This run uses the ASAP7 PDK with modified .lib files. The gates' delay, capacitance and power values were changed, so the results differ from those of the original ASAP7. The other PDK files (.lef, .gds, wire RC) are unchanged.

### src/rtl/fifo_xfer_ctrl_if.sv
// Handshake and status bundle between the transfer controller and its
// surroundings: source FIFO read side, destination FIFO write side,
// command inputs and status outputs.
interface fifo_xfer_ctrl_if #(
    parameter int DATA_W = 128,
    parameter int LEN_W  = 16
);
    logic              start;
    logic [LEN_W-1:0]  xfer_len;
    logic              abort;
    logic              in_empty;
    logic              in_rd_en;
    logic [DATA_W-1:0] in_dout;
    logic              in_valid;
    logic              out_full;
    logic              out_wr_en;
    logic [DATA_W-1:0] out_din;
    logic              busy;
    logic              done;
    logic              aborted;
    logic [LEN_W-1:0]  words_done;
    logic              seq_err;

    // Controller side
    modport master (
        input  start, xfer_len, abort, in_empty, in_dout, in_valid, out_full,
        output in_rd_en, out_wr_en, out_din, busy, done, aborted, words_done, seq_err
    );

    // Environment side (FIFOs, command/status endpoints)
    modport slave (
        output start, xfer_len, abort, in_empty, in_dout, in_valid, out_full,
        input  in_rd_en, out_wr_en, out_din, busy, done, aborted, words_done, seq_err
    );
endinterface

### src/rtl/fifo_xfer_ctrl.sv
// Block transfer sequencer: reads xfer_len words from the source FIFO and
// writes them in order to the destination FIFO. A small skid buffer holds
// words already requested from the source while the destination is full,
// so reads are only issued when a slot is guaranteed.
module fifo_xfer_ctrl #(
    parameter int DATA_W     = 128,
    parameter int LEN_W      = 16,
    parameter int SKID_DEPTH = 4
) (
    input  logic             sys_clk,
    input  logic             rst,
    fifo_xfer_ctrl_if.master bus
);
    localparam int PTR_W = $clog2(SKID_DEPTH);
    localparam int CNT_W = PTR_W + 1;
    localparam logic [CNT_W:0] SKID_LIM = (CNT_W + 1)'(SKID_DEPTH);

    typedef enum logic [1:0] {
        S_IDLE  = 2'd0,
        S_RUN   = 2'd1,
        S_DRAIN = 2'd2,
        S_DONE  = 2'd3
    } state_t;

    state_t            r_state;
    state_t            w_state_next;
    logic [LEN_W-1:0]  r_len;
    logic [LEN_W-1:0]  r_issued;
    logic [LEN_W-1:0]  r_words_done;
    logic              r_pending;
    logic              r_aborted;
    logic              r_seq_err;
    logic [DATA_W-1:0] r_skid_mem [SKID_DEPTH];
    logic [PTR_W-1:0]  r_wr_ptr;
    logic [PTR_W-1:0]  r_rd_ptr;
    logic [CNT_W-1:0]  r_skid_cnt;
    logic [CNT_W-1:0]  w_skid_cnt_next;
    logic [CNT_W:0]    w_occ;
    logic [LEN_W-1:0]  w_words_next;
    logic              w_active;
    logic              w_abort_act;
    logic              w_start_acc;
    logic              w_skid_empty;
    logic              w_rd_en;
    logic              w_wr_en;
    logic              w_push;

    assign w_active     = (r_state == S_RUN) || (r_state == S_DRAIN);
    // Abort is live from the cycle it is seen until the transfer closes.
    assign w_abort_act  = w_active && (bus.abort || r_aborted);
    assign w_start_acc  = (r_state == S_IDLE) && bus.start;
    assign w_skid_empty = (r_skid_cnt == '0);
    // Slots already committed: words buffered plus the read still in flight.
    assign w_occ        = {1'b0, r_skid_cnt} + {{CNT_W{1'b0}}, r_pending};

    assign w_rd_en = (r_state == S_RUN) && !w_abort_act && !bus.in_empty &&
                     (r_issued < r_len) && (w_occ < SKID_LIM);
    assign w_wr_en = !w_skid_empty && !bus.out_full && !w_abort_act;
    // Words arriving during an abort, or without a matching read, are dropped.
    assign w_push  = bus.in_valid && r_pending && !w_abort_act;
    assign w_words_next = w_wr_en ? r_words_done + LEN_W'(1) : r_words_done;

    assign bus.in_rd_en   = w_rd_en;
    assign bus.out_wr_en  = w_wr_en;
    assign bus.out_din    = w_skid_empty ? '0 : r_skid_mem[r_rd_ptr];
    assign bus.busy       = w_active;
    assign bus.done       = (r_state == S_DONE);
    assign bus.aborted    = r_aborted;
    assign bus.words_done = r_words_done;
    assign bus.seq_err    = r_seq_err;

    // Skid occupancy after this cycle's push/pop/flush
    always_comb begin
        w_skid_cnt_next = r_skid_cnt;
        if (w_abort_act) begin
            w_skid_cnt_next = '0;
        end else if (w_push && !w_wr_en) begin
            w_skid_cnt_next = r_skid_cnt + CNT_W'(1);
        end else if (!w_push && w_wr_en) begin
            w_skid_cnt_next = r_skid_cnt - CNT_W'(1);
        end
    end

    // Next-state logic; DRAIN closes on the cycle its last word is written
    always_comb begin
        w_state_next = r_state;
        case (r_state)
            S_IDLE: begin
                if (bus.start) begin
                    w_state_next = (bus.xfer_len == '0) ? S_DONE : S_RUN;
                end
            end
            S_RUN: begin
                if (w_abort_act) begin
                    if (!r_pending) w_state_next = S_DONE;
                end else if (w_rd_en && (r_issued + LEN_W'(1) == r_len)) begin
                    w_state_next = S_DRAIN;
                end
            end
            S_DRAIN: begin
                if (w_abort_act) begin
                    if (!r_pending) w_state_next = S_DONE;
                end else if (!r_pending && (w_skid_cnt_next == '0) &&
                             (w_words_next == r_len)) begin
                    w_state_next = S_DONE;
                end
            end
            S_DONE:  w_state_next = S_IDLE;
            default: w_state_next = S_IDLE;
        endcase
    end

    // State register
    always_ff @(posedge sys_clk or posedge rst) begin
        if (rst) r_state <= S_IDLE;
        else     r_state <= w_state_next;
    end

    // Transfer bookkeeping: length, issue/write counters, abort and error flags
    always_ff @(posedge sys_clk or posedge rst) begin
        if (rst) begin
            r_len        <= '0;
            r_issued     <= '0;
            r_words_done <= '0;
            r_pending    <= 1'b0;
            r_aborted    <= 1'b0;
            r_seq_err    <= 1'b0;
        end else begin
            r_pending <= w_rd_en;
            if (w_start_acc) begin
                r_len        <= bus.xfer_len;
                r_issued     <= '0;
                r_words_done <= '0;
                r_aborted    <= 1'b0;
                r_seq_err    <= 1'b0;
            end else begin
                if (w_rd_en) r_issued <= r_issued + LEN_W'(1);
                r_words_done <= w_words_next;
                if (w_active && bus.abort) r_aborted <= 1'b1;
                if (bus.in_valid && !r_pending) r_seq_err <= 1'b1;
            end
        end
    end

    // Skid pointers and count; an abort empties the buffer at once
    always_ff @(posedge sys_clk or posedge rst) begin
        if (rst) begin
            r_wr_ptr   <= '0;
            r_rd_ptr   <= '0;
            r_skid_cnt <= '0;
        end else begin
            r_skid_cnt <= w_skid_cnt_next;
            if (w_abort_act) begin
                r_wr_ptr <= '0;
                r_rd_ptr <= '0;
            end else begin
                if (w_push)  r_wr_ptr <= r_wr_ptr + PTR_W'(1);
                if (w_wr_en) r_rd_ptr <= r_rd_ptr + PTR_W'(1);
            end
        end
    end

    // Skid storage; contents are don't-care until the count covers them
    always_ff @(posedge sys_clk) begin
        if (w_push) r_skid_mem[r_wr_ptr] <= bus.in_dout;
    end
endmodule

### src/flat_wrapper.sv
// flat-port wrapper written by rule: the top's interface ports become plain ports
module fifo_xfer_ctrl_flat 
#(
    parameter int DATA_W     = 128,
    parameter int LEN_W      = 16,
    parameter int SKID_DEPTH = 4
)
  (sys_clk, rst, bus_start, bus_xfer_len, bus_abort, bus_in_empty, bus_in_dout, bus_in_valid, bus_out_full, bus_in_rd_en, bus_out_wr_en, bus_out_din, bus_busy, bus_done, bus_aborted, bus_words_done, bus_seq_err);
  fifo_xfer_ctrl_if #(.DATA_W(DATA_W), .LEN_W(LEN_W)) bus_i ();
  input  logic sys_clk;
  input  logic rst;
  input wire logic [$bits(bus_i.start)-1:0] bus_start;
  input wire logic [$bits(bus_i.xfer_len)-1:0] bus_xfer_len;
  input wire logic [$bits(bus_i.abort)-1:0] bus_abort;
  input wire logic [$bits(bus_i.in_empty)-1:0] bus_in_empty;
  input wire logic [$bits(bus_i.in_dout)-1:0] bus_in_dout;
  input wire logic [$bits(bus_i.in_valid)-1:0] bus_in_valid;
  input wire logic [$bits(bus_i.out_full)-1:0] bus_out_full;
  output wire logic [$bits(bus_i.in_rd_en)-1:0] bus_in_rd_en;
  output wire logic [$bits(bus_i.out_wr_en)-1:0] bus_out_wr_en;
  output wire logic [$bits(bus_i.out_din)-1:0] bus_out_din;
  output wire logic [$bits(bus_i.busy)-1:0] bus_busy;
  output wire logic [$bits(bus_i.done)-1:0] bus_done;
  output wire logic [$bits(bus_i.aborted)-1:0] bus_aborted;
  output wire logic [$bits(bus_i.words_done)-1:0] bus_words_done;
  output wire logic [$bits(bus_i.seq_err)-1:0] bus_seq_err;
  assign bus_i.start = bus_start;
  assign bus_i.xfer_len = bus_xfer_len;
  assign bus_i.abort = bus_abort;
  assign bus_i.in_empty = bus_in_empty;
  assign bus_i.in_dout = bus_in_dout;
  assign bus_i.in_valid = bus_in_valid;
  assign bus_i.out_full = bus_out_full;
  assign bus_in_rd_en = bus_i.in_rd_en;
  assign bus_out_wr_en = bus_i.out_wr_en;
  assign bus_out_din = bus_i.out_din;
  assign bus_busy = bus_i.busy;
  assign bus_done = bus_i.done;
  assign bus_aborted = bus_i.aborted;
  assign bus_words_done = bus_i.words_done;
  assign bus_seq_err = bus_i.seq_err;
  fifo_xfer_ctrl #(.DATA_W(DATA_W), .LEN_W(LEN_W), .SKID_DEPTH(SKID_DEPTH)) u_core (.sys_clk(sys_clk), .rst(rst), .bus(bus_i));
endmodule
### config.mk
export PLATFORM = asap7
export DESIGN_NAME = fifo_xfer_ctrl_flat
export DESIGN_NICKNAME = d
export VERILOG_FILES = /design/src/rtl/fifo_xfer_ctrl_if.sv /design/src/rtl/fifo_xfer_ctrl.sv /design/src/flat_wrapper.sv
export SDC_FILE = /design/constraint.sdc
export NUM_CORES = 1
export LEC_CHECK = 0
export ABC_CLOCK_PERIOD_IN_PS = 2000
export BUFFER_PORTS_ARGS = -buffer_cell BUFx4_ASAP7_75t_R
export CAP_MARGIN = 20
export CORE_MARGIN = 1.5
export CORE_UTILIZATION = 49
export CORNER = WC
export CTS_CLUSTER_SIZE = 28
export DETAILED_ROUTE_END_ITERATION = 8
export GPL_ROUTABILITY_DRIVEN = 0
export PLACE_DENSITY = 0.7
export SYNTH_ARGS = -nofsm -noshare
export SYNTH_HDL_FRONTEND = slang
export SYNTH_SLANG_ARGS = --single-unit
export WC_NLDM_LIB_FILES = /design/modified/asap7sc7p5t_AO_RVT_SS_nldm_211120.lib /design/modified/asap7sc7p5t_INVBUF_RVT_SS_nldm_220122.lib /design/modified/asap7sc7p5t_OA_RVT_SS_nldm_211120.lib /design/modified/asap7sc7p5t_SIMPLE_RVT_SS_nldm_211120.lib /design/modified/asap7sc7p5t_SEQ_RVT_SS_nldm_220123.lib
### constraint.sdc
# times in ps, capacitances in fF
create_clock -name sys_clk -period 2000 [get_ports sys_clk]
set_input_delay 0 -clock sys_clk [delete_from_list [all_inputs] [get_ports sys_clk]]
set_output_delay 0 -clock sys_clk [all_outputs]
set_load 10 [all_outputs]
### asap7_excerpts/config.mk
# Some lines of asap7/config.mk
# The design's config.mk overrides what is set with ?=.
export DONT_USE_CELLS          = *x1p*_ASAP7* *xp*_ASAP7*
export DONT_USE_CELLS          += SDF* ICG*
export IO_PLACER_H             ?= M4
export IO_PLACER_V             ?= M5
export PLACE_DENSITY ?= 0.60
export MIN_ROUTING_LAYER       ?= M2
export MIN_CLK_ROUTING_LAYER   ?= M4
export MAX_ROUTING_LAYER       ?= M7
### asap7_excerpts/tech.lef
# Some lines of asap7/lef/asap7_tech_1x_201209.lef
LAYER M2
  TYPE ROUTING ;
  DIRECTION HORIZONTAL ;
  WIDTH 0.018 ;
  PITCH 0.045 0.036 ;
END M2
LAYER M3
  TYPE ROUTING ;
  DIRECTION VERTICAL ;
  PITCH 0.036 ;
  WIDTH 0.018 ;
END M3
LAYER M4
  TYPE ROUTING ;
  DIRECTION HORIZONTAL ;
  PITCH 0.048 ;
  WIDTH 0.024 ;
END M4
LAYER M5
  TYPE ROUTING ;
  DIRECTION VERTICAL ;
  PITCH 0.048 ;
  WIDTH 0.024 ;
END M5
LAYER M6
  TYPE ROUTING ;
  DIRECTION HORIZONTAL ;
  PITCH 0.064 ;
  WIDTH 0.032 ;
END M6
LAYER M7
  TYPE ROUTING ;
  DIRECTION VERTICAL ;
  PITCH 0.064 ;
  WIDTH 0.032 ;
  TYPE ROUTING ;
  DIRECTION VERTICAL ;
END M7
# Some lines of asap7/lef/asap7sc7p5t_28_R_1x_220121a.lef
SITE asap7sc7p5t
  CLASS CORE ;
  SIZE 0.054 BY 0.270 ;
END asap7sc7p5t
### asap7_excerpts/setRC.tcl
# Some lines of asap7/setRC.tcl
# kohm/um and fF/um, for estimates until the routed wires are extracted.
set_layer_rc -layer M2 -resistance 4.62311E-02 -capacitance 1.84542E-01
set_layer_rc -layer M3 -resistance 3.63251E-02 -capacitance 1.53955E-01
set_layer_rc -layer M4 -resistance 2.03083E-02 -capacitance 1.89434E-01
set_layer_rc -layer M5 -resistance 1.93005E-02 -capacitance 1.71593E-01
set_layer_rc -layer M6 -resistance 1.18619E-02 -capacitance 1.76146E-01
set_layer_rc -layer M7 -resistance 1.25311E-02 -capacitance 1.47030E-01
set_wire_rc -signal -resistance 3.23151E-02 -capacitance 1.73323E-01
set_wire_rc -clock -resistance 5.13971E-02 -capacitance 1.44549E-01
### asap7_excerpts/modified/cells.lib
/* modified .lib (not the original values) */
/* An excerpt, not the whole library; the values are the modified ones that the flow read. It holds,
   for a selection of cell families, the type with the most instances after synthesis of run 1. It
   also covers part of the worst setup path after layout of run 1. Delay tables are given for some
   arcs of that path, cut to the rows and columns near its slews and loads. Where several tables fit
   an arc's edges, the slowest sets its delay; tables that set no delay on this path are left out.
   Further tables are examples, with their first few index points only. Units and nominal
   conditions, the same in each file, are given once. Everything else is left out. */
/* /design/modified/asap7sc7p5t_AO_RVT_SS_nldm_211120.lib (modified) */
library (asap7sc7p5t_AO_RVT_SS_nldm_211120) {
  delay_model : table_lookup;
  capacitive_load_unit (1,ff);
  leakage_power_unit : "1pW";
  time_unit : "1ps";
  voltage_unit : "1V";
  nom_voltage : 0.63;
  lu_table_template (delay_template_7x7_x1) {
    variable_1 : input_net_transition;
    variable_2 : total_output_net_capacitance;
  }
  power_lut_template (power_template_7x7_x1) {
    variable_1 : input_transition_time;
    variable_2 : total_output_net_capacitance;
  }
  cell (AO21x1_ASAP7_75t_R) {
    area : 0.08748;
    leakage_power () {
      value : 765.874;
    }
    pin (Y) {
      direction : output;
      function : "(A1 * A2) + (B)";
      timing () {
        related_pin : "B";
        timing_sense : positive_unate;
        timing_type : combinational;
        when : "(!A1 * A2)";
        cell_fall (delay_template_7x7_x1) {
          index_1 ("40, 80");
          index_2 ("0.72, 1.44, 2.88");
          values ( \
            "43.1721, 48.2248, 56.9002", \
            "50.5762, 55.9952, 65.0398" \
          );
        }
      }
      internal_power () {
        related_pin : "B";
        when : "(!A1 * !A2)";
        rise_power (power_template_7x7_x1) {
          index_1 ("5, 10");
          index_2 ("0.72, 1.44");
          values ( \
            "0.0817417, 0.0844232", \
            "0.0793739, 0.0821592" \
          );
        }
      }
    }
    pin (A1) {
      direction : input;
      capacitance : 0.545376;
    }
    pin (A2) {
      direction : input;
      capacitance : 0.559947;
    }
    pin (B) {
      direction : input;
      capacitance : 0.560889;
    }
  }
}
/* /design/modified/asap7sc7p5t_INVBUF_RVT_SS_nldm_220122.lib (modified) */
library (asap7sc7p5t_INVBUF_RVT_SS_nldm_211120) {
  lu_table_template (delay_template_7x7_x1) {
    variable_1 : input_net_transition;
    variable_2 : total_output_net_capacitance;
  }
  cell (BUFx2_ASAP7_75t_R) {
    area : 0.0729;
    leakage_power () {
      value : 1188.12;
    }
    pin (Y) {
      direction : output;
      function : "A";
    }
    pin (A) {
      direction : input;
      capacitance : 0.43559;
    }
  }
  cell (BUFx6f_ASAP7_75t_R) {
    area : 0.1458;
    pin (Y) {
      direction : output;
      function : "A";
      timing () {
        related_pin : "A";
        timing_sense : positive_unate;
        timing_type : combinational;
        cell_rise (delay_template_7x7_x1) {
          index_1 ("160, 320");
          index_2 ("46.08, 92.16, 184.32");
          values ( \
            "108.278, 159.841, 262.986", \
            "127.575, 179.07, 282.801" \
          );
        }
      }
    }
    pin (A) {
      direction : input;
      capacitance : 0.962546;
    }
  }
  cell (INVx1_ASAP7_75t_R) {
    area : 0.04374;
    leakage_power () {
      value : 360.651;
    }
    pin (Y) {
      direction : output;
      function : "!A";
      timing () {
        related_pin : "A";
        timing_sense : negative_unate;
        timing_type : combinational;
        cell_rise (delay_template_7x7_x1) {
          index_1 ("5, 10");
          index_2 ("0.72, 1.44, 2.88");
          values ( \
            "14.606, 21.4963, 35.1017", \
            "17.2071, 24.1449, 37.7659" \
          );
        }
      }
    }
    pin (A) {
      direction : input;
      capacitance : 0.625067;
    }
  }
}
/* /design/modified/asap7sc7p5t_OA_RVT_SS_nldm_211120.lib (modified) */
library (asap7sc7p5t_OA_RVT_SS_nldm_211120) {
  lu_table_template (delay_template_7x7_x1) {
    variable_1 : input_net_transition;
    variable_2 : total_output_net_capacitance;
  }
  cell (OA211x2_ASAP7_75t_R) {
    area : 0.11664;
    leakage_power () {
      value : 920.335;
    }
    pin (Y) {
      direction : output;
      function : "(A1 * B * C) + (A2 * B * C)";
    }
    pin (A1) {
      direction : input;
      capacitance : 0.357489;
    }
    pin (A2) {
      direction : input;
      capacitance : 0.380308;
    }
    pin (B) {
      direction : input;
      capacitance : 0.288304;
    }
    pin (C) {
      direction : input;
      capacitance : 0.296373;
    }
  }
  cell (OAI21x1_ASAP7_75t_R) {
    area : 0.11664;
    pin (Y) {
      direction : output;
      function : "(!A1 * !A2) + (!B)";
      timing () {
        related_pin : "B";
        timing_sense : negative_unate;
        timing_type : combinational;
        when : "(!A1 * A2)";
        cell_rise (delay_template_7x7_x1) {
          index_1 ("20, 40");
          index_2 ("5.76, 11.52");
          values ( \
            "32.4639, 52.3388", \
            "40.4351, 60.4816" \
          );
        }
      }
    }
    pin (A1) {
      direction : input;
      capacitance : 0.81231;
    }
    pin (A2) {
      direction : input;
      capacitance : 0.69075;
    }
    pin (B) {
      direction : input;
      capacitance : 0.922372;
    }
  }
}
/* /design/modified/asap7sc7p5t_SIMPLE_RVT_SS_nldm_211120.lib (modified) */
library (asap7sc7p5t_SIMPLE_RVT_SS_nldm_211120) {
  lu_table_template (delay_template_7x7_x1) {
    variable_1 : input_net_transition;
    variable_2 : total_output_net_capacitance;
  }
  power_lut_template (power_template_7x7_x1) {
    variable_1 : input_transition_time;
    variable_2 : total_output_net_capacitance;
  }
  cell (AND2x2_ASAP7_75t_R) {
    area : 0.08748;
    pin (Y) {
      direction : output;
      function : "(A * B)";
      timing () {
        related_pin : "B";
        timing_sense : positive_unate;
        timing_type : combinational;
        cell_rise (delay_template_7x7_x1) {
          index_1 ("20, 40, 80, 160");
          index_2 ("11.52, 23.04");
          values ( \
            "115.952, 179.759", \
            "126.681, 190.555", \
            "143.288, 207.088", \
            "165.743, 229.763" \
          );
        }
      }
    }
    pin (A) {
      direction : input;
      capacitance : 0.465396;
    }
    pin (B) {
      direction : input;
      capacitance : 0.510004;
    }
  }
  cell (AND3x1_ASAP7_75t_R) {
    area : 0.08748;
    leakage_power () {
      value : 1040.38;
    }
    pin (Y) {
      direction : output;
      function : "(A * B * C)";
    }
    pin (A) {
      direction : input;
      capacitance : 0.570615;
    }
    pin (B) {
      direction : input;
      capacitance : 0.531578;
    }
    pin (C) {
      direction : input;
      capacitance : 0.530757;
    }
  }
  cell (MAJx2_ASAP7_75t_R) {
    area : 0.13122;
    leakage_power () {
      value : 1587.48;
    }
    pin (Y) {
      direction : output;
      function : "(A * B) + (A * C) + (B * C)";
      timing () {
        related_pin : "A";
        timing_sense : positive_unate;
        timing_type : combinational;
        cell_rise (delay_template_7x7_x1) {
          index_1 ("5, 10");
          index_2 ("1.44, 2.88");
          values ( \
            "33.6126, 39.8555", \
            "35.2295, 41.455" \
          );
        }
      }
    }
    pin (A) {
      direction : input;
      capacitance : 0.533645;
    }
    pin (B) {
      direction : input;
      capacitance : 1.00438;
    }
    pin (C) {
      direction : input;
      capacitance : 0.847316;
    }
  }
  cell (NAND2x1_ASAP7_75t_R) {
    area : 0.08748;
    leakage_power () {
      value : 744.527;
    }
    pin (Y) {
      direction : output;
      function : "(!A) + (!B)";
      timing () {
        related_pin : "A";
        timing_sense : negative_unate;
        timing_type : combinational;
        cell_rise (delay_template_7x7_x1) {
          index_1 ("5, 10, 20");
          index_2 ("0.72, 1.44, 2.88");
          values ( \
            "17.9645, 23.6608, 34.8133", \
            "19.9377, 25.6829, 36.8818", \
            "24.1834, 29.8938, 41.093" \
          );
        }
      }
    }
    pin (A) {
      direction : input;
      capacitance : 0.721421;
    }
    pin (B) {
      direction : input;
      capacitance : 0.721066;
    }
  }
  cell (NOR2x1_ASAP7_75t_R) {
    area : 0.08748;
    leakage_power () {
      value : 595.113;
    }
    pin (Y) {
      direction : output;
      function : "(!A * !B)";
      timing () {
        related_pin : "B";
        timing_sense : negative_unate;
        timing_type : combinational;
        cell_fall (delay_template_7x7_x1) {
          index_1 ("160, 320");
          index_2 ("0.72, 1.44, 2.88");
          values ( \
            "66.1146, 83.3041, 110.339", \
            "92.4421, 115.765, 153.131" \
          );
        }
      }
      internal_power () {
        related_pin : "B";
        rise_power (power_template_7x7_x1) {
          index_1 ("5, 10");
          index_2 ("0.72, 1.44");
          values ( \
            "0.270385, 0.27432", \
            "0.263136, 0.267856" \
          );
        }
      }
    }
    pin (A) {
      direction : input;
      capacitance : 0.968411;
    }
    pin (B) {
      direction : input;
      capacitance : 0.984324;
    }
  }
  cell (OR2x2_ASAP7_75t_R) {
    area : 0.08748;
    leakage_power () {
      value : 693.698;
    }
    pin (Y) {
      direction : output;
      function : "(A) + (B)";
      timing () {
        related_pin : "A";
        timing_sense : positive_unate;
        timing_type : combinational;
        cell_rise (delay_template_7x7_x1) {
          index_1 ("5, 10, 20");
          index_2 ("1.44, 2.88");
          values ( \
            "27.5649, 33.1718", \
            "29.5547, 35.1564", \
            "33.325, 38.9122" \
          );
        }
      }
    }
    pin (A) {
      direction : input;
      capacitance : 0.350045;
    }
    pin (B) {
      direction : input;
      capacitance : 0.360248;
    }
  }
  cell (TIEHIx1_ASAP7_75t_R) {
    area : 0.04374;
    leakage_power () {
      value : 0.880246;
    }
    pin (H) {
      direction : output;
      function : "1";
    }
  }
  cell (XNOR2x2_ASAP7_75t_R) {
    area : 0.16038;
    leakage_power () {
      value : 1180.79;
    }
    pin (Y) {
      direction : output;
      function : "(A * B) + (!A * !B)";
    }
    pin (A) {
      direction : input;
      capacitance : 0.830016;
    }
    pin (B) {
      direction : input;
      capacitance : 0.790088;
    }
  }
  cell (XOR2x2_ASAP7_75t_R) {
    area : 0.16038;
    pin (Y) {
      direction : output;
      function : "(A * !B) + (!A * B)";
      timing () {
        related_pin : "A";
        timing_sense : positive_unate;
        timing_type : combinational;
        when : "!B";
        cell_fall (delay_template_7x7_x1) {
          index_1 ("160, 320");
          index_2 ("1.44, 2.88, 5.76");
          values ( \
            "96.1712, 103.635, 115.45", \
            "122.263, 130.623, 143.262" \
          );
        }
      }
    }
    pin (A) {
      direction : input;
      capacitance : 0.779475;
    }
    pin (B) {
      direction : input;
      capacitance : 0.829064;
    }
  }
}
/* /design/modified/asap7sc7p5t_SEQ_RVT_SS_nldm_220123.lib (modified) */
library (asap7sc7p5t_SEQ_RVT_SS_nldm_220123) {
  lu_table_template (delay_template_7x7) {
    variable_1 : input_net_transition;
    variable_2 : total_output_net_capacitance;
  }
  power_lut_template (passive_power_template_7x1) {
    variable_1 : input_transition_time;
  }
  cell (DFFASRHQNx1_ASAP7_75t_R) {
    area : 0.37908;
    pin (QN) {
      direction : output;
      function : "IQN";
      timing () {
        related_pin : "CLK";
        timing_sense : non_unate;
        timing_type : rising_edge;
        cell_fall (delay_template_7x7) {
          index_1 ("20, 40, 80");
          index_2 ("5.76, 11.52, 23.04");
          values ( \
            "233.96, 292.788, 397.471", \
            "246.38, 305.271, 409.919", \
            "266.314, 325.213, 429.768" \
          );
        }
      }
    }
    pin (CLK) {
      direction : input;
      capacitance : 0.360205;
    }
    pin (D) {
      direction : input;
      capacitance : 0.438083;
    }
    pin (RESETN) {
      direction : input;
      capacitance : 0.584341;
    }
    pin (SETN) {
      direction : input;
      capacitance : 0.85192;
    }
    ff (IQN,IQNN) {
      clear : "!SETN";
      clocked_on : "CLK";
      next_state : "!D";
      preset : "!RESETN";
    }
  }
  cell (DFFHQNx1_ASAP7_75t_R) {
    area : 0.2916;
    leakage_power () {
      value : 1164.85;
    }
    pin (QN) {
      direction : output;
      function : "IQN";
    }
    pin (CLK) {
      direction : input;
      capacitance : 0.37071;
      internal_power () {
        when : "(!D * !QN)";
        fall_power (passive_power_template_7x1) {
          index_1 ("5, 10, 20");
          values ( \
            "0.731109, 0.727702, 0.721065" \
          );
        }
      }
    }
    pin (D) {
      direction : input;
      capacitance : 0.435523;
    }
    ff (IQN,IQNN) {
      clocked_on : "CLK";
      next_state : "!D";
    }
  }
}
The following results are with the modified .lib, not the original.
* Cells and area after synthesis of run 1, for the excerpt's cell types
Instances and area:
- AO21x1 | number 528, area 46.189 um2
- NOR2x1 | number 527, area 46.102 um2
- DFFHQNx1 | number 512, area 149.299 um2
- BUFx2 | number 386, area 28.139 um2
- INVx1 | number 321, area 14.041 um2
- NAND2x1 | number 290, area 25.369 um2
- OA211x2 | number 270, area 31.493 um2
- DFFASRHQNx1 | number 60, area 22.745 um2
- OR2x2 | number 36, area 3.149 um2
- AND3x1 | number 34, area 2.974 um2
- XNOR2x2 | number 32, area 5.132 um2
- AND2x2 | number 30, area 2.624 um2
- XOR2x2 | number 12, area 1.925 um2
- OAI21x1 | number 8, area 0.933 um2
- MAJx2 | number 5, area 0.656 um2
- BUFx6f | number 2, area 0.292 um2
- TIEHIx1 | number 1, area 0.044 um2
- other types (25) | number 274, area 29.947 um2
- total | number 3328, area 411.054 um2

* Slew, load and delay along the final worst setup path of run 1
Loads are pin plus wire capacitance. Wire resistance can move a delay away from a plain table lookup.
Launch: path type flip-flop to flip-flop, launch clock arrival 132.8 ps
Arcs:
- DFFASRHQNx1 | arc CLK->QN, edge in and out rise->fall, wire delay to the input 0.0 ps, input slew 20.9 ps, output load 6.82 fF, cell delay 244.9 ps
- XOR2x2 | arc A->Y, edge in and out fall->fall, wire delay to the input 0.9 ps, input slew 179.3 ps, output load 2.61 fF, cell delay 105.4 ps
- OAI21x1 | arc B->Y, edge in and out fall->rise, wire delay to the input 0.3 ps, input slew 36.8 ps, output load 8.50 fF, cell delay 48.1 ps
- AND3x1 | arc B->Y, edge in and out rise->rise, wire delay to the input 1.5 ps, input slew 150.4 ps, output load 2.05 fF, cell delay 121.2 ps
- AND2x2 | arc B->Y, edge in and out rise->rise, wire delay to the input 0.2 ps, input slew 71.1 ps, output load 17.28 fF, cell delay 167.9 ps
- BUFx3 | arc A->Y, edge in and out rise->rise, wire delay to the input 0.3 ps, input slew 238.2 ps, output load 39.10 fF, cell delay 143.9 ps
- BUFx6f | arc A->Y, edge in and out rise->rise, wire delay to the input 20.5 ps, input slew 227.5 ps, output load 61.09 fF, cell delay 121.4 ps
- NOR2x1 | arc B->Y, edge in and out rise->fall, wire delay to the input 31.6 ps, input slew 197.7 ps, output load 0.74 fF, cell delay 72.8 ps
- AO21x1 | arc B->Y, edge in and out fall->fall, wire delay to the input 0.1 ps, input slew 76.2 ps, output load 0.59 fF, cell delay 48.9 ps
- BUFx2 | arc A->Y, edge in and out fall->fall, wire delay to the input 0.0 ps, input slew 19.8 ps, output load 0.53 fF, cell delay 31.1 ps
End of the path: arrival 1293.9 ps, required time 2121.1 ps, path slack 827.3 ps

The following results are with the modified .lib, not the original.
==> impl_metrics.py, run 1 <==
metrics = {
    "routing": {
        "vias": 30600,
        "drtIter0Drc": 662,
        "wl_m3_um": 4530,
        "drc_errors": 0,
        "ant_nets": 0,
        "drt_wl_total_um": 9050,
        "dr_wl_m4_um": 820,
        "dr.pass1.iters": 4,
        "vias_per_cell": 6.96,
        "wl_m2_um": 3430,
        "wl_per_cell_um": 2.06,
    },
    "cts": {
        "cts_tree": "built",
        "cts.clk_slew.worst_paths_ps": 22,
        "clockBufferDepth": 3,
        "cts-htree-levels": 2,
        "root_buffer": "BUFx8",
        "clk_latency_ps": 134,
        "cts-buffers-inserted": 37,
        "cts_sinks": 572,
    },
    "yosys": {
        "synth_compound_area_share_pct": 24.0,
        "synth_flop_cell": "DFFHQNx1",
        "synth_common_cells": "AO21x1, NOR2x1, DFFHQNx1, BUFx2, INVx1",
        "syn_area_per_cell_um2": 0.124,
        "synthAdderAreaFrac_pct": 0.160,
        "yosys-top-cells-area": "DFFHQNx1, AO21x1, NOR2x1",
        "synthCells": 3328,
        "yosysUniqueCellTypes": 42,
        "yosysWarnings": 1,
        "post-synth-top-count-cell": "AO21x1",
        "synth_area_um2": 411,
        "synthArstFlopShare_pct": 10.5,
        "synth_xor_area_share_pct": 1.72,
        "yosysTopAreaCellShare_pct": 36.3,
        "synth_comb_area_leader": "compound AO/OA/AOI/OAI gates",
        "ys_seq_area_share_pct": 41.9,
        "ys_seq_elements": 572,
        "synth-simple-area-share_pct": 21.7,
        "yosysTopAreaCell": "DFFHQNx1",
    },
    "grt": {
        "grt_pass1_vias": 29100,
        "grt_max_degree": 113,
        "grt-ovfl-total": 0,
        "grt_first_pass_wirelength_um": 14300,
        "grt.total_usage_pct": 10.4,
    },
    "floorplanning": {
        "die_h_um": 32.0,
        "fp.dieW_um": 32.0,
        "core_um2": 828,
        "start_util_pct": 49.6,
        "num_io_pins": 301,
        "rows": 106,
        "dieArea_um2": 1020,
    },
    "run_status": {
        "outcome": "complete, no violations",
    },
    "critical_path": {
        "arrival_ps": 1294,
        "start_kind": "flop",
        "crit_type": "reg -> reg",
        "critPathMaxFanout": 66,
        "cp-end-kind": "flop",
        "cp.required_ps": 2121,
    },
    "sta": {
        "tightest_slew_ps": 275,
        "fin_skew_ps": 11.4,
        "clock.fmax_ghz": 0.853,
        "setup_tns_ps": 0,
        "fin_crit_ps": 1173,
        "setup_viol": 0,
        "relSlewSlack_pct": 14.1,
        "rsz0062_at_grt": "no",
        "finalCritPeriodShare_pct": 58.6,
        "finalMaxSlewViolations": 0,
        "hold_viol": 0,
    },
    "pwr": {
        "sequentialPowerShare_pct": 44.5,
        "intPower_uw": 871,
        "p_per_area_nw_per_um2": 2470,
        "clock_power_share_pct": 18.1,
        "p_comb_share_pct": 37.3,
        "totalPowerFinal_mw": 1.22,
        "power_leakage_nw": 3270,
        "p_switching_uw": 350,
        "ir_worst_vdd_v": 0.000835,
        "switching_share_pct": 28.6,
    },
    "layout": {
        "areaGrowthSynthToFinish_pct": 20.7,
        "utilization_pct": 59.9,
        "nets": 4254,
        "layout-drive-gt1-share_pct": 41.0,
        "n_antenna_cell": 0,
    },
    "placement": {
        "io_buffers": 300,
        "dp_hpwl_um": 5550,
    },
    "job": {
        "drv_cap": 0,
    },
    "worst_hold_path": {
        "worstHoldPathType": "in -> async",
    },
}
[path summary, 6_finish.rpt]
| check | start | endpoint | cells after the start | slack [ps] |
|---|---|---|---|---|
| max in group asynchronous | rst | u_core.r_skid_cnt[0]$_DFF_PP0_ | 6 | 1899 |
| max | u_core.r_state[0]$_DFFE_PP0P_ | u_core.r_skid_mem[0][91]$_DFFE_PP_ | 9 | 827 |
| min | rst | u_core.bus.words_done[13]$_DFF_PP0_ | 6 | 1 |
| max reg2reg | u_core.r_state[0]$_DFFE_PP0P_ | u_core.r_skid_mem[0][91]$_DFFE_PP_ | 9 | 827 |
| min reg2reg | u_core.r_skid_mem[0][94]$_DFFE_PP_ | u_core.r_skid_mem[0][94]$_DFFE_PP_ | 2 | 154 |
| min in group sys_clk | bus_xfer_len[2] | u_core.r_len[2]$_DFFE_PP0P_ | 6 | 8 |
[worst max-delay path: stages (launching register included)]
cell and delay, ps:
DFFASRHQNx1 245, XOR2x2 105, OAI21x1 48, AND3x1 121, AND2x2 168, BUFx3 144
BUFx6f 121, NOR2x1 73, AO21x1 49, BUFx2 31
[placed cells by master (no fill, tap or decap), drive strengths merged]
cell type	netlist	final
OA211	270	270
OA21	157	157
OA31	1	1
NOR3	5	5
AO31	3	3
TIEHI	1	60
AO211	1	1
NAND2	290	290
AND3	34	34
DFFHQN	512	512
AOI211	6	6
CKINVDC	0	1
AO221	1	1
OA222	1	1
AOI21	5	5
OR5	11	11
AO22	3	3
OR4	25	25
OA22	1	1
NAND3	2	2
OR3	25	25
AND5	5	5
XOR2	12	12
AO32	2	2
NOR2	528	528
AO21	528	528
AND4	10	10
DFFASRHQN	60	60
INV	322	333
OR2	36	36
BUF	394	1124
MAJ	5	5
AND2	30	30
OAI21	8	8
OAI22	2	2
XNOR2	32	32
[kinds of logic (layout without fill, tap and decap cells)]
group | Yosys count | after routing
AOI/OAI and AO/OA | 989 | 989
xor gates and xnor gates | 44 | 44
adders and majority gates | 5 | 5
buffers and inverters | 716 | 1458
DFF | 572 | 572
other | 1 | 60
and+or+nand+nor | 1001 | 1001
[through the flow]
step           hold slack (ps)  setup WS (ps)  area (µm²)  cells
3_3_place_gp              43.1            906         427   3594
2_1_floorplan             1.35           1024         414   3387
5_1_grt                  0.996            786         496   4395
6_report                 0.978            827         496   4395
4_1_cts                  -27.5            853         496   4392
3_5_place_dp              43.5            889         427   3594
[power groups by stage]
stage          clock, mW  sequential, mW  combinational, mW
2_1_floorplan          0           0.550              0.380
3_3_place_gp           0           0.557              0.425
3_5_place_dp           0           0.558              0.427
4_1_cts            0.224           0.545              0.457
5_1_grt            0.232           0.547              0.474
6_report           0.222           0.545              0.457
[state kept, by name (all words and copies together), names as in the netlist, 2 cells and up]
register,cells
u_core.bus.words_done,16
u_core.r_issued,16
u_core.r_len,16
u_core.r_rd_ptr,2
u_core.r_skid_cnt,3
u_core.r_skid_mem,512
u_core.r_state,2
u_core.r_wr_ptr,2
[cell type report]
class / instances / area [µm²]
fillers: 4060 / 332
multi-input cells: 2039 / 196
flip-flops and latches: 572 / 172
repair buffers: 1071 / 88.2
clock buffers: 53 / 14.7
inverters: 322 / 14.2
well taps: 266 / 7.76
tie cells: 60 / 2.62
clock inverters: 12 / 1.05
[per-layer routing]
layer	share of wire, %	GRT usage, %
M2	38	23.6
M3	50	22.1
M4	9.1	2.33
M5	2.9	2.08
M6	0	0
M7	0	0
[timing repair]
action	4_1_cts	5_1_grt
endpoints found under the hold margin	605	3
setup buffers	0	0
gates resized for setup	0	0
hold buffers	733	3
(Power assumes the default switching activity.)
==> inputs of run 2 (changes only) <==
--- a/config.mk
+++ b/config.mk
@@ -5,7 +5,7 @@
 export SDC_FILE = /design/constraint.sdc
 export NUM_CORES = 1
 export LEC_CHECK = 0
-export ABC_CLOCK_PERIOD_IN_PS = 2000
+export ABC_CLOCK_PERIOD_IN_PS = 1077
 export BUFFER_PORTS_ARGS = -buffer_cell BUFx4_ASAP7_75t_R
 export CAP_MARGIN = 20
 export CORE_MARGIN = 1.5
@@ -14,7 +14,7 @@
 export CTS_CLUSTER_SIZE = 28
 export DETAILED_ROUTE_END_ITERATION = 8
 export GPL_ROUTABILITY_DRIVEN = 0
-export PLACE_DENSITY = 0.7
+export PLACE_DENSITY = 0.72
 export SYNTH_ARGS = -nofsm -noshare
 export SYNTH_HDL_FRONTEND = slang
 export SYNTH_SLANG_ARGS = --single-unit
==> constraint.sdc (replaced) <==
# times in ps, capacitances in fF
create_clock -name sys_clk -period 1077 [get_ports sys_clk]
set_input_delay 0 -clock sys_clk [delete_from_list [all_inputs] [get_ports sys_clk]]
set_output_delay 0 -clock sys_clk [all_outputs]
set_load 10 [all_outputs]
The following results are with the modified .lib, not the original.
==> run 2 against run 1 <==
Net effect:
- routed wire length shrank 3.5%
- hold slack improved by 9.2 ps
- register-to-register slack got worse by 690 ps
- utilization up 0.19 points
- combinational power up 86%
- flip-flop and latch count is the same
- clock power increased by 70%
- sequential share of layout area fell by 0.11 points
- cell area grew 0.32%
- sequential power is 85% higher
- critical endpoint is now bus_in_rd_en
==> impl_metrics.py, run 2 (synthesis gave the netlist of run 1 again) <==
metrics = {
    "critical_path": {
        "start_kind": "flop",
        "arrival_ps": 1005,
        "cp-end-kind": "primary output",
        "critPathMaxFanout": 12,
        "crit_type": "reg -> out",
        "cp.required_ps": 1077,
    },
    "pwr": {
        "p_comb_share_pct": 38.1,
        "switching_share_pct": 28.9,
        "p_switching_uw": 646,
        "clock_power_share_pct": 16.9,
        "power_leakage_nw": 3320,
        "totalPowerFinal_mw": 2.24,
        "p_per_area_nw_per_um2": 4490,
        "sequentialPowerShare_pct": 45.0,
        "intPower_mw": 1.59,
        "ir_worst_vdd_v": 0.00174,
    },
    "sta": {
        "rsz0062_at_grt": "no",
        "setup_tns_ps": 0,
        "tightest_slew_ps": 267,
        "clock.fmax_ghz": 0.995,
        "fin_skew_ps": 14.1,
        "finalCritPeriodShare_pct": 93.3,
        "finalMaxSlewViolations": 0,
        "hold_viol": 0,
        "setup_viol": 0,
        "fin_crit_ps": 1005,
        "relSlewSlack_pct": 16.5,
    },
    "layout": {
        "layout-drive-gt1-share_pct": 41.4,
        "layout_common_cells": "BUFx2, AO21x1, NOR2x1",
        "nets": 4285,
        "n_antenna_cell": 0,
        "top_register": "u_core.r_skid_mem",
        "areaGrowthSynthToFinish_pct": 21.1,
        "final_common_cell": "BUFx2",
        "n_fill_cell": 4057,
        "utilization_pct": 60.1,
        "largest_reg_flops": 512,
    },
    "floorplanning": {
        "fp.dieW_um": 32.0,
        "num_io_pins": 301,
        "dieArea_um2": 1020,
        "start_util_pct": 49.6,
        "rows": 106,
        "die_h_um": 32.0,
        "core_um2": 828,
    },
    "worst_hold_path": {
        "worstHoldPathType": "in -> reg",
    },
    "run_status": {
        "outcome": "complete, no violations",
    },
    "grt": {
        "grt-ovfl-total": 0,
        "grt_first_pass_wirelength_um": 14000,
        "grt_pass1_vias": 27700,
        "grt.total_usage_pct": 10.1,
        "grt_max_degree": 104,
    },
    "placement": {
        "io_buffers": 300,
        "dp_hpwl_um": 5330,
    },
    "cts": {
        "cts_setup_buffers": 0,
        "clockBufferDepth": 3,
        "cts-resized-gates": 0,
        "cts_tree": "built",
        "cts-buffers-inserted": 36,
        "cts_sinks": 572,
        "root_buffer": "BUFx8",
        "clk_latency_ps": 136,
        "cts-htree-levels": 2,
        "cts.clk_slew.worst_paths_ps": 21,
    },
    "routing": {
        "drc_errors": 0,
        "vias_per_cell": 6.75,
        "vias": 29900,
        "wl_per_cell_um": 1.97,
        "dr.pass1.iters": 4,
        "drtIter0Drc": 701,
        "drt_wl_total_um": 8730,
        "ant_nets": 0,
    },
    "job": {
        "drv_cap": 0,
    },
}
## run 2: layout make-up
type / instances / area [µm²] / area share (%)
Multi-Input combinational cell: 2039 / 196 / 39.3
Sequential cell: 572 / 172 / 34.6
Timing Repair Buffer: 1103 / 91.4 / 18.4
Inverter: 322 / 14.2 / 2.85
Clock buffer: 48 / 12.7 / 2.56
Tap cell: 266 / 7.76 / 1.56
Tie cell: 60 / 2.62 / 0.527
Clock inverter: 16 / 1.30 / 0.261
## run 2: stage by stage
step | hold slack, ps | setup slack (ps) | instance area (µm²) | instances
after CTS | -30.8 | 69.2 | 498 | 4425
after detailed placement | 24.9 | 169 | 430 | 3622
after global placement | 24.9 | 184 | 430 | 3622
final | 10.1 | 71.7 | 498 | 4426
after floorplan | 1.35 | 101 | 414 | 3387
after global routing | 2.84 | 31.7 | 498 | 4426
## run 2: critical path, stage by stage (launching register included)
cell	delay (ps)
DFFASRHQNx1	220
INVx1	96
AND2x2	92
OR4x1	33
AOI211x1	37
OR3x1	69
NAND2x1	93
INVx2	92
BUFx3	68
BUFx4	67
## run 2: repair_timing
item,in CTS,in global routing
hold buffers,739,1
setup endpoints to repair,0,0
endpoints found under the hold margin,607,1
## run 2: layer usage
metal / GRT usage (%) / vias to the layer above / wire (µm) / part of all wire (%)
M1: - / 12300 / - / -
M5: 1.74 / 0 / 234 / 2.7
M3: 20.8 / 1423 / 4220 / 48
M7: 0 / - / 0 / 0
M4: 2.31 / 237 / 754 / 8.6
M2: 24.1 / 15900 / 3520 / 40
M6: 0 / 0 / 0 / 0
## run 2: final timing paths
check	depth (start not counted)	slack (ps)	to	start
setup / recovery	9	72	bus_in_rd_en	u_core.r_issued[2]$_DFFE_PP0P_
hold / removal	6	10	u_core.r_len[15]$_DFFE_PP0P_	bus_xfer_len[15]
setup reg to reg	8	133	u_core.r_skid_mem[0][87]$_DFFE_PP_	u_core.r_pending$_DFF_PP0_
hold reg to reg	2	151	u_core.r_skid_mem[0][94]$_DFFE_PP_	u_core.r_skid_mem[0][94]$_DFFE_PP_
max in group asynchronous	7	981	u_core.r_len[2]$_DFFE_PP0P_	rst
min in group asynchronous	7	11	u_core.r_issued[14]$_DFFE_PP0P_	rst
## run 2: power groups by stage
stage          Combinational (mW)  Sequential (mW)  Clock [mW]
2_1_floorplan               0.705             1.02           0
3_3_place_gp                0.794             1.03           0
3_5_place_dp                0.798             1.03           0
4_1_cts                     0.853             1.01       0.382
5_1_grt                     0.885             1.01       0.397
6_report                    0.852             1.01       0.377
==> inputs of run 3 (changes only) <==
--- a/config.mk
+++ b/config.mk
@@ -9,12 +9,13 @@
 export BUFFER_PORTS_ARGS = -buffer_cell BUFx4_ASAP7_75t_R
 export CAP_MARGIN = 20
 export CORE_MARGIN = 1.5
-export CORE_UTILIZATION = 49
+export CORE_UTILIZATION = 54
 export CORNER = WC
 export CTS_CLUSTER_SIZE = 28
 export DETAILED_ROUTE_END_ITERATION = 8
 export GPL_ROUTABILITY_DRIVEN = 0
-export PLACE_DENSITY = 0.72
+export HOLD_SLACK_MARGIN = 12.0
+export PLACE_DENSITY = 0.78
 export SYNTH_ARGS = -nofsm -noshare
 export SYNTH_HDL_FRONTEND = slang
 export SYNTH_SLANG_ARGS = --single-unit
The following results are with the modified .lib, not the original.
==> run 3 against run 2 <==
Net effect:
- setup slack worse by 18 ps
- non-clock buffer count is 52 higher
- largest cell class unchanged
- cell area is 0.74% higher
- clock power is 2% higher
- global-route usage is 1.1 points higher
- clock skew is 5.0 ps lower
- sequential power hardly changed
- critical endpoint unchanged
- largest power group unchanged
==> impl_metrics.py, run 3 (synthesis gave the netlist of run 1 again) <==
metrics = {
    "worst_hold_path": {
        "min_path_cells": 6,
        "worstHoldPathType": "in -> reg",
    },
    "pwr": {
        "power_leakage_nw": 3350,
        "p_comb_share_pct": 38.1,
        "intPower_mw": 1.60,
        "switching_share_pct": 28.7,
        "clock_power_share_pct": 17.1,
        "p_per_area_nw_per_um2": 4480,
        "sequentialPowerShare_pct": 44.9,
        "p_switching_uw": 644,
        "ir_worst_vdd_v": 0.00230,
    },
    "critical_path": {
        "ff2ff_setup_slack_ps": 96,
        "worstReg2RegEnd": "u_core.r_issued[0]$_DFFE_PP0P_",
        "cp.required_ps": 1077,
        "rr_startpoint": "u_core.r_len[9]$_DFFE_PP0P_",
        "crit_type": "reg -> out",
        "critPathMaxFanout": 14,
        "reg2reg_depth": 9,
        "start_kind": "flop",
        "endpoint": "bus_in_rd_en",
        "cp-end-kind": "primary output",
        "startpoint": "u_core.r_len[9]$_DFFE_PP0P_",
        "arrival_ps": 1023,
    },
    "cts": {
        "cts-buffers-inserted": 35,
        "cts.clk_slew.worst_paths_ps": 22,
        "cts_hold_buffers": 733,
        "clk_latency_ps": 129,
        "cts-htree-levels": 2,
        "cts_setup_buffers": 0,
        "cts-resized-gates": 0,
        "clockBufferDepth": 3,
        "root_buffer": "BUFx8",
        "cts_sinks": 572,
        "cts_tree": "built",
    },
    "layout": {
        "n_fill_cell": 3356,
        "n_antenna_cell": 0,
        "seqCellArea_um2": 172,
        "nets": 4336,
        "top_register": "u_core.r_skid_mem",
        "utilization_pct": 66.8,
        "multi_input_area_um2": 196,
        "layout-drive-gt1-share_pct": 42.1,
        "areaGrowthSynthToFinish_pct": 22.0,
        "largest_reg_flops": 512,
        "layout_common_cells": "BUFx2, AO21x1, NOR2x1",
        "final_common_cell": "BUFx2",
    },
    "sta": {
        "fin_skew_ps": 9.12,
        "setup_viol": 0,
        "relSlewSlack_pct": 8.33,
        "finalMaxSlewViolations": 0,
        "rsz0062_at_grt": "no",
        "hold_viol": 0,
        "setup_tns_ps": 0,
        "tightest_slew_ps": 293,
        "clock.fmax_ghz": 0.978,
        "finalCritPeriodShare_pct": 95.0,
        "fin_crit_ps": 1023,
    },
    "run_status": {
        "outcome": "complete, no violations",
    },
    "grt": {
        "grt-ovfl-total": 0,
        "grt_first_pass_wirelength_um": 14000,
        "grt_pass1_vias": 28200,
        "grt.total_usage_pct": 11.2,
        "grt_max_degree": 129,
    },
    "floorplanning": {
        "start_util_pct": 54.7,
        "fp.dieW_um": 30.6,
        "die_h_um": 30.6,
        "core_um2": 751,
        "rows": 101,
        "num_io_pins": 301,
        "dieArea_um2": 936,
    },
    "routing": {
        "vias_per_cell": 6.90,
        "drtIter0Drc": 672,
        "drt_wl_total_um": 8980,
        "ant_nets": 0,
        "vias": 30800,
        "wl_per_cell_um": 2.01,
        "dr.pass1.iters": 4,
        "drc_errors": 0,
    },
    "placement": {
        "dp_hpwl_um": 5190,
        "io_buffers": 300,
    },
    "job": {
        "drv_cap": 0,
    },
}
[run 3: changes by cell type in the layout (fill, tap and decap cells not counted), sizes merged]
cell,before,now
INV,337,328
BUF,1151,1209
[run 3: power groups by stage]
stage               Combinational (mW)  Sequential [mW]  Clock (mW)
CTS                              0.847             1.01       0.386
global placement                 0.790             1.03           0
detailed placement               0.792             1.03           0
finish                           0.855             1.01       0.384
global route                     0.886             1.01       0.401
floorplan                        0.705             1.02           0
[run 3: worst min-delay path by stage]
stage                                from                                 end  slack, ps
after floorplan                 bus_abort      u_core.bus.aborted$_DFFE_PP0P_          1
after global placement    bus_xfer_len[1]         u_core.r_len[1]$_DFFE_PP0P_         43
after detailed placement  bus_xfer_len[5]         u_core.r_len[5]$_DFFE_PP0P_         43
after CTS                  bus_in_dout[4]   u_core.r_skid_mem[3][4]$_DFFE_PP_        -97
after global routing      bus_in_dout[47]  u_core.r_skid_mem[3][47]$_DFFE_PP_         12
final                     bus_in_dout[38]  u_core.r_skid_mem[1][38]$_DFFE_PP_         20
[run 3: area by class of cell]
type / instances / area share (%)
Sequential cell: 572 / 34.3
Clock buffer: 54 / 2.72
Inverter: 322 / 2.83
Multi-Input combinational cell: 2039 / 39.0
Tie cell: 60 / 0.523
Clock inverter: 7 / 0.140
Tap cell: 253 / 1.47
Timing Repair Buffer: 1155 / 19.0
[run 3: per-layer routing]
| layer | track usage [%] | wire length [µm] | up-vias |
|---|---|---|---|
| M7 | 0 | 0 | - |
| M6 | 0 | 0 | 0 |
| M5 | 1.91 | 235 | 0 |
| M4 | 2.55 | 913 | 241 |
| M3 | 23.5 | 4470 | 1763 |
| M2 | 26.2 | 3360 | 16400 |
| M1 | - | - | 12400 |
[run 3: stage by stage]
stage	total power [mW]	worst slack, ps	cell area [µm²]	hold WS [ps]	std cells
detailed placement	1.82	113	429	43.3	3602
floorplan	1.73	101	414	1.35	3387
global route	2.30	17.1	502	12.1	4462
CTS	2.24	58.4	497	-96.8	4396
global placement	1.82	123	429	42.9	3602
finish	2.25	54.1	502	20.1	4462
[run 3: critical path: stages, from the launching register on]
cell and delay, ps:
DFFASRHQNx1 213, INVx1 79, NAND2x1 61, AND4x1 105, NOR2x1 46, OA21x2 56
NAND2x1 87, INVx2 135, BUFx4 103
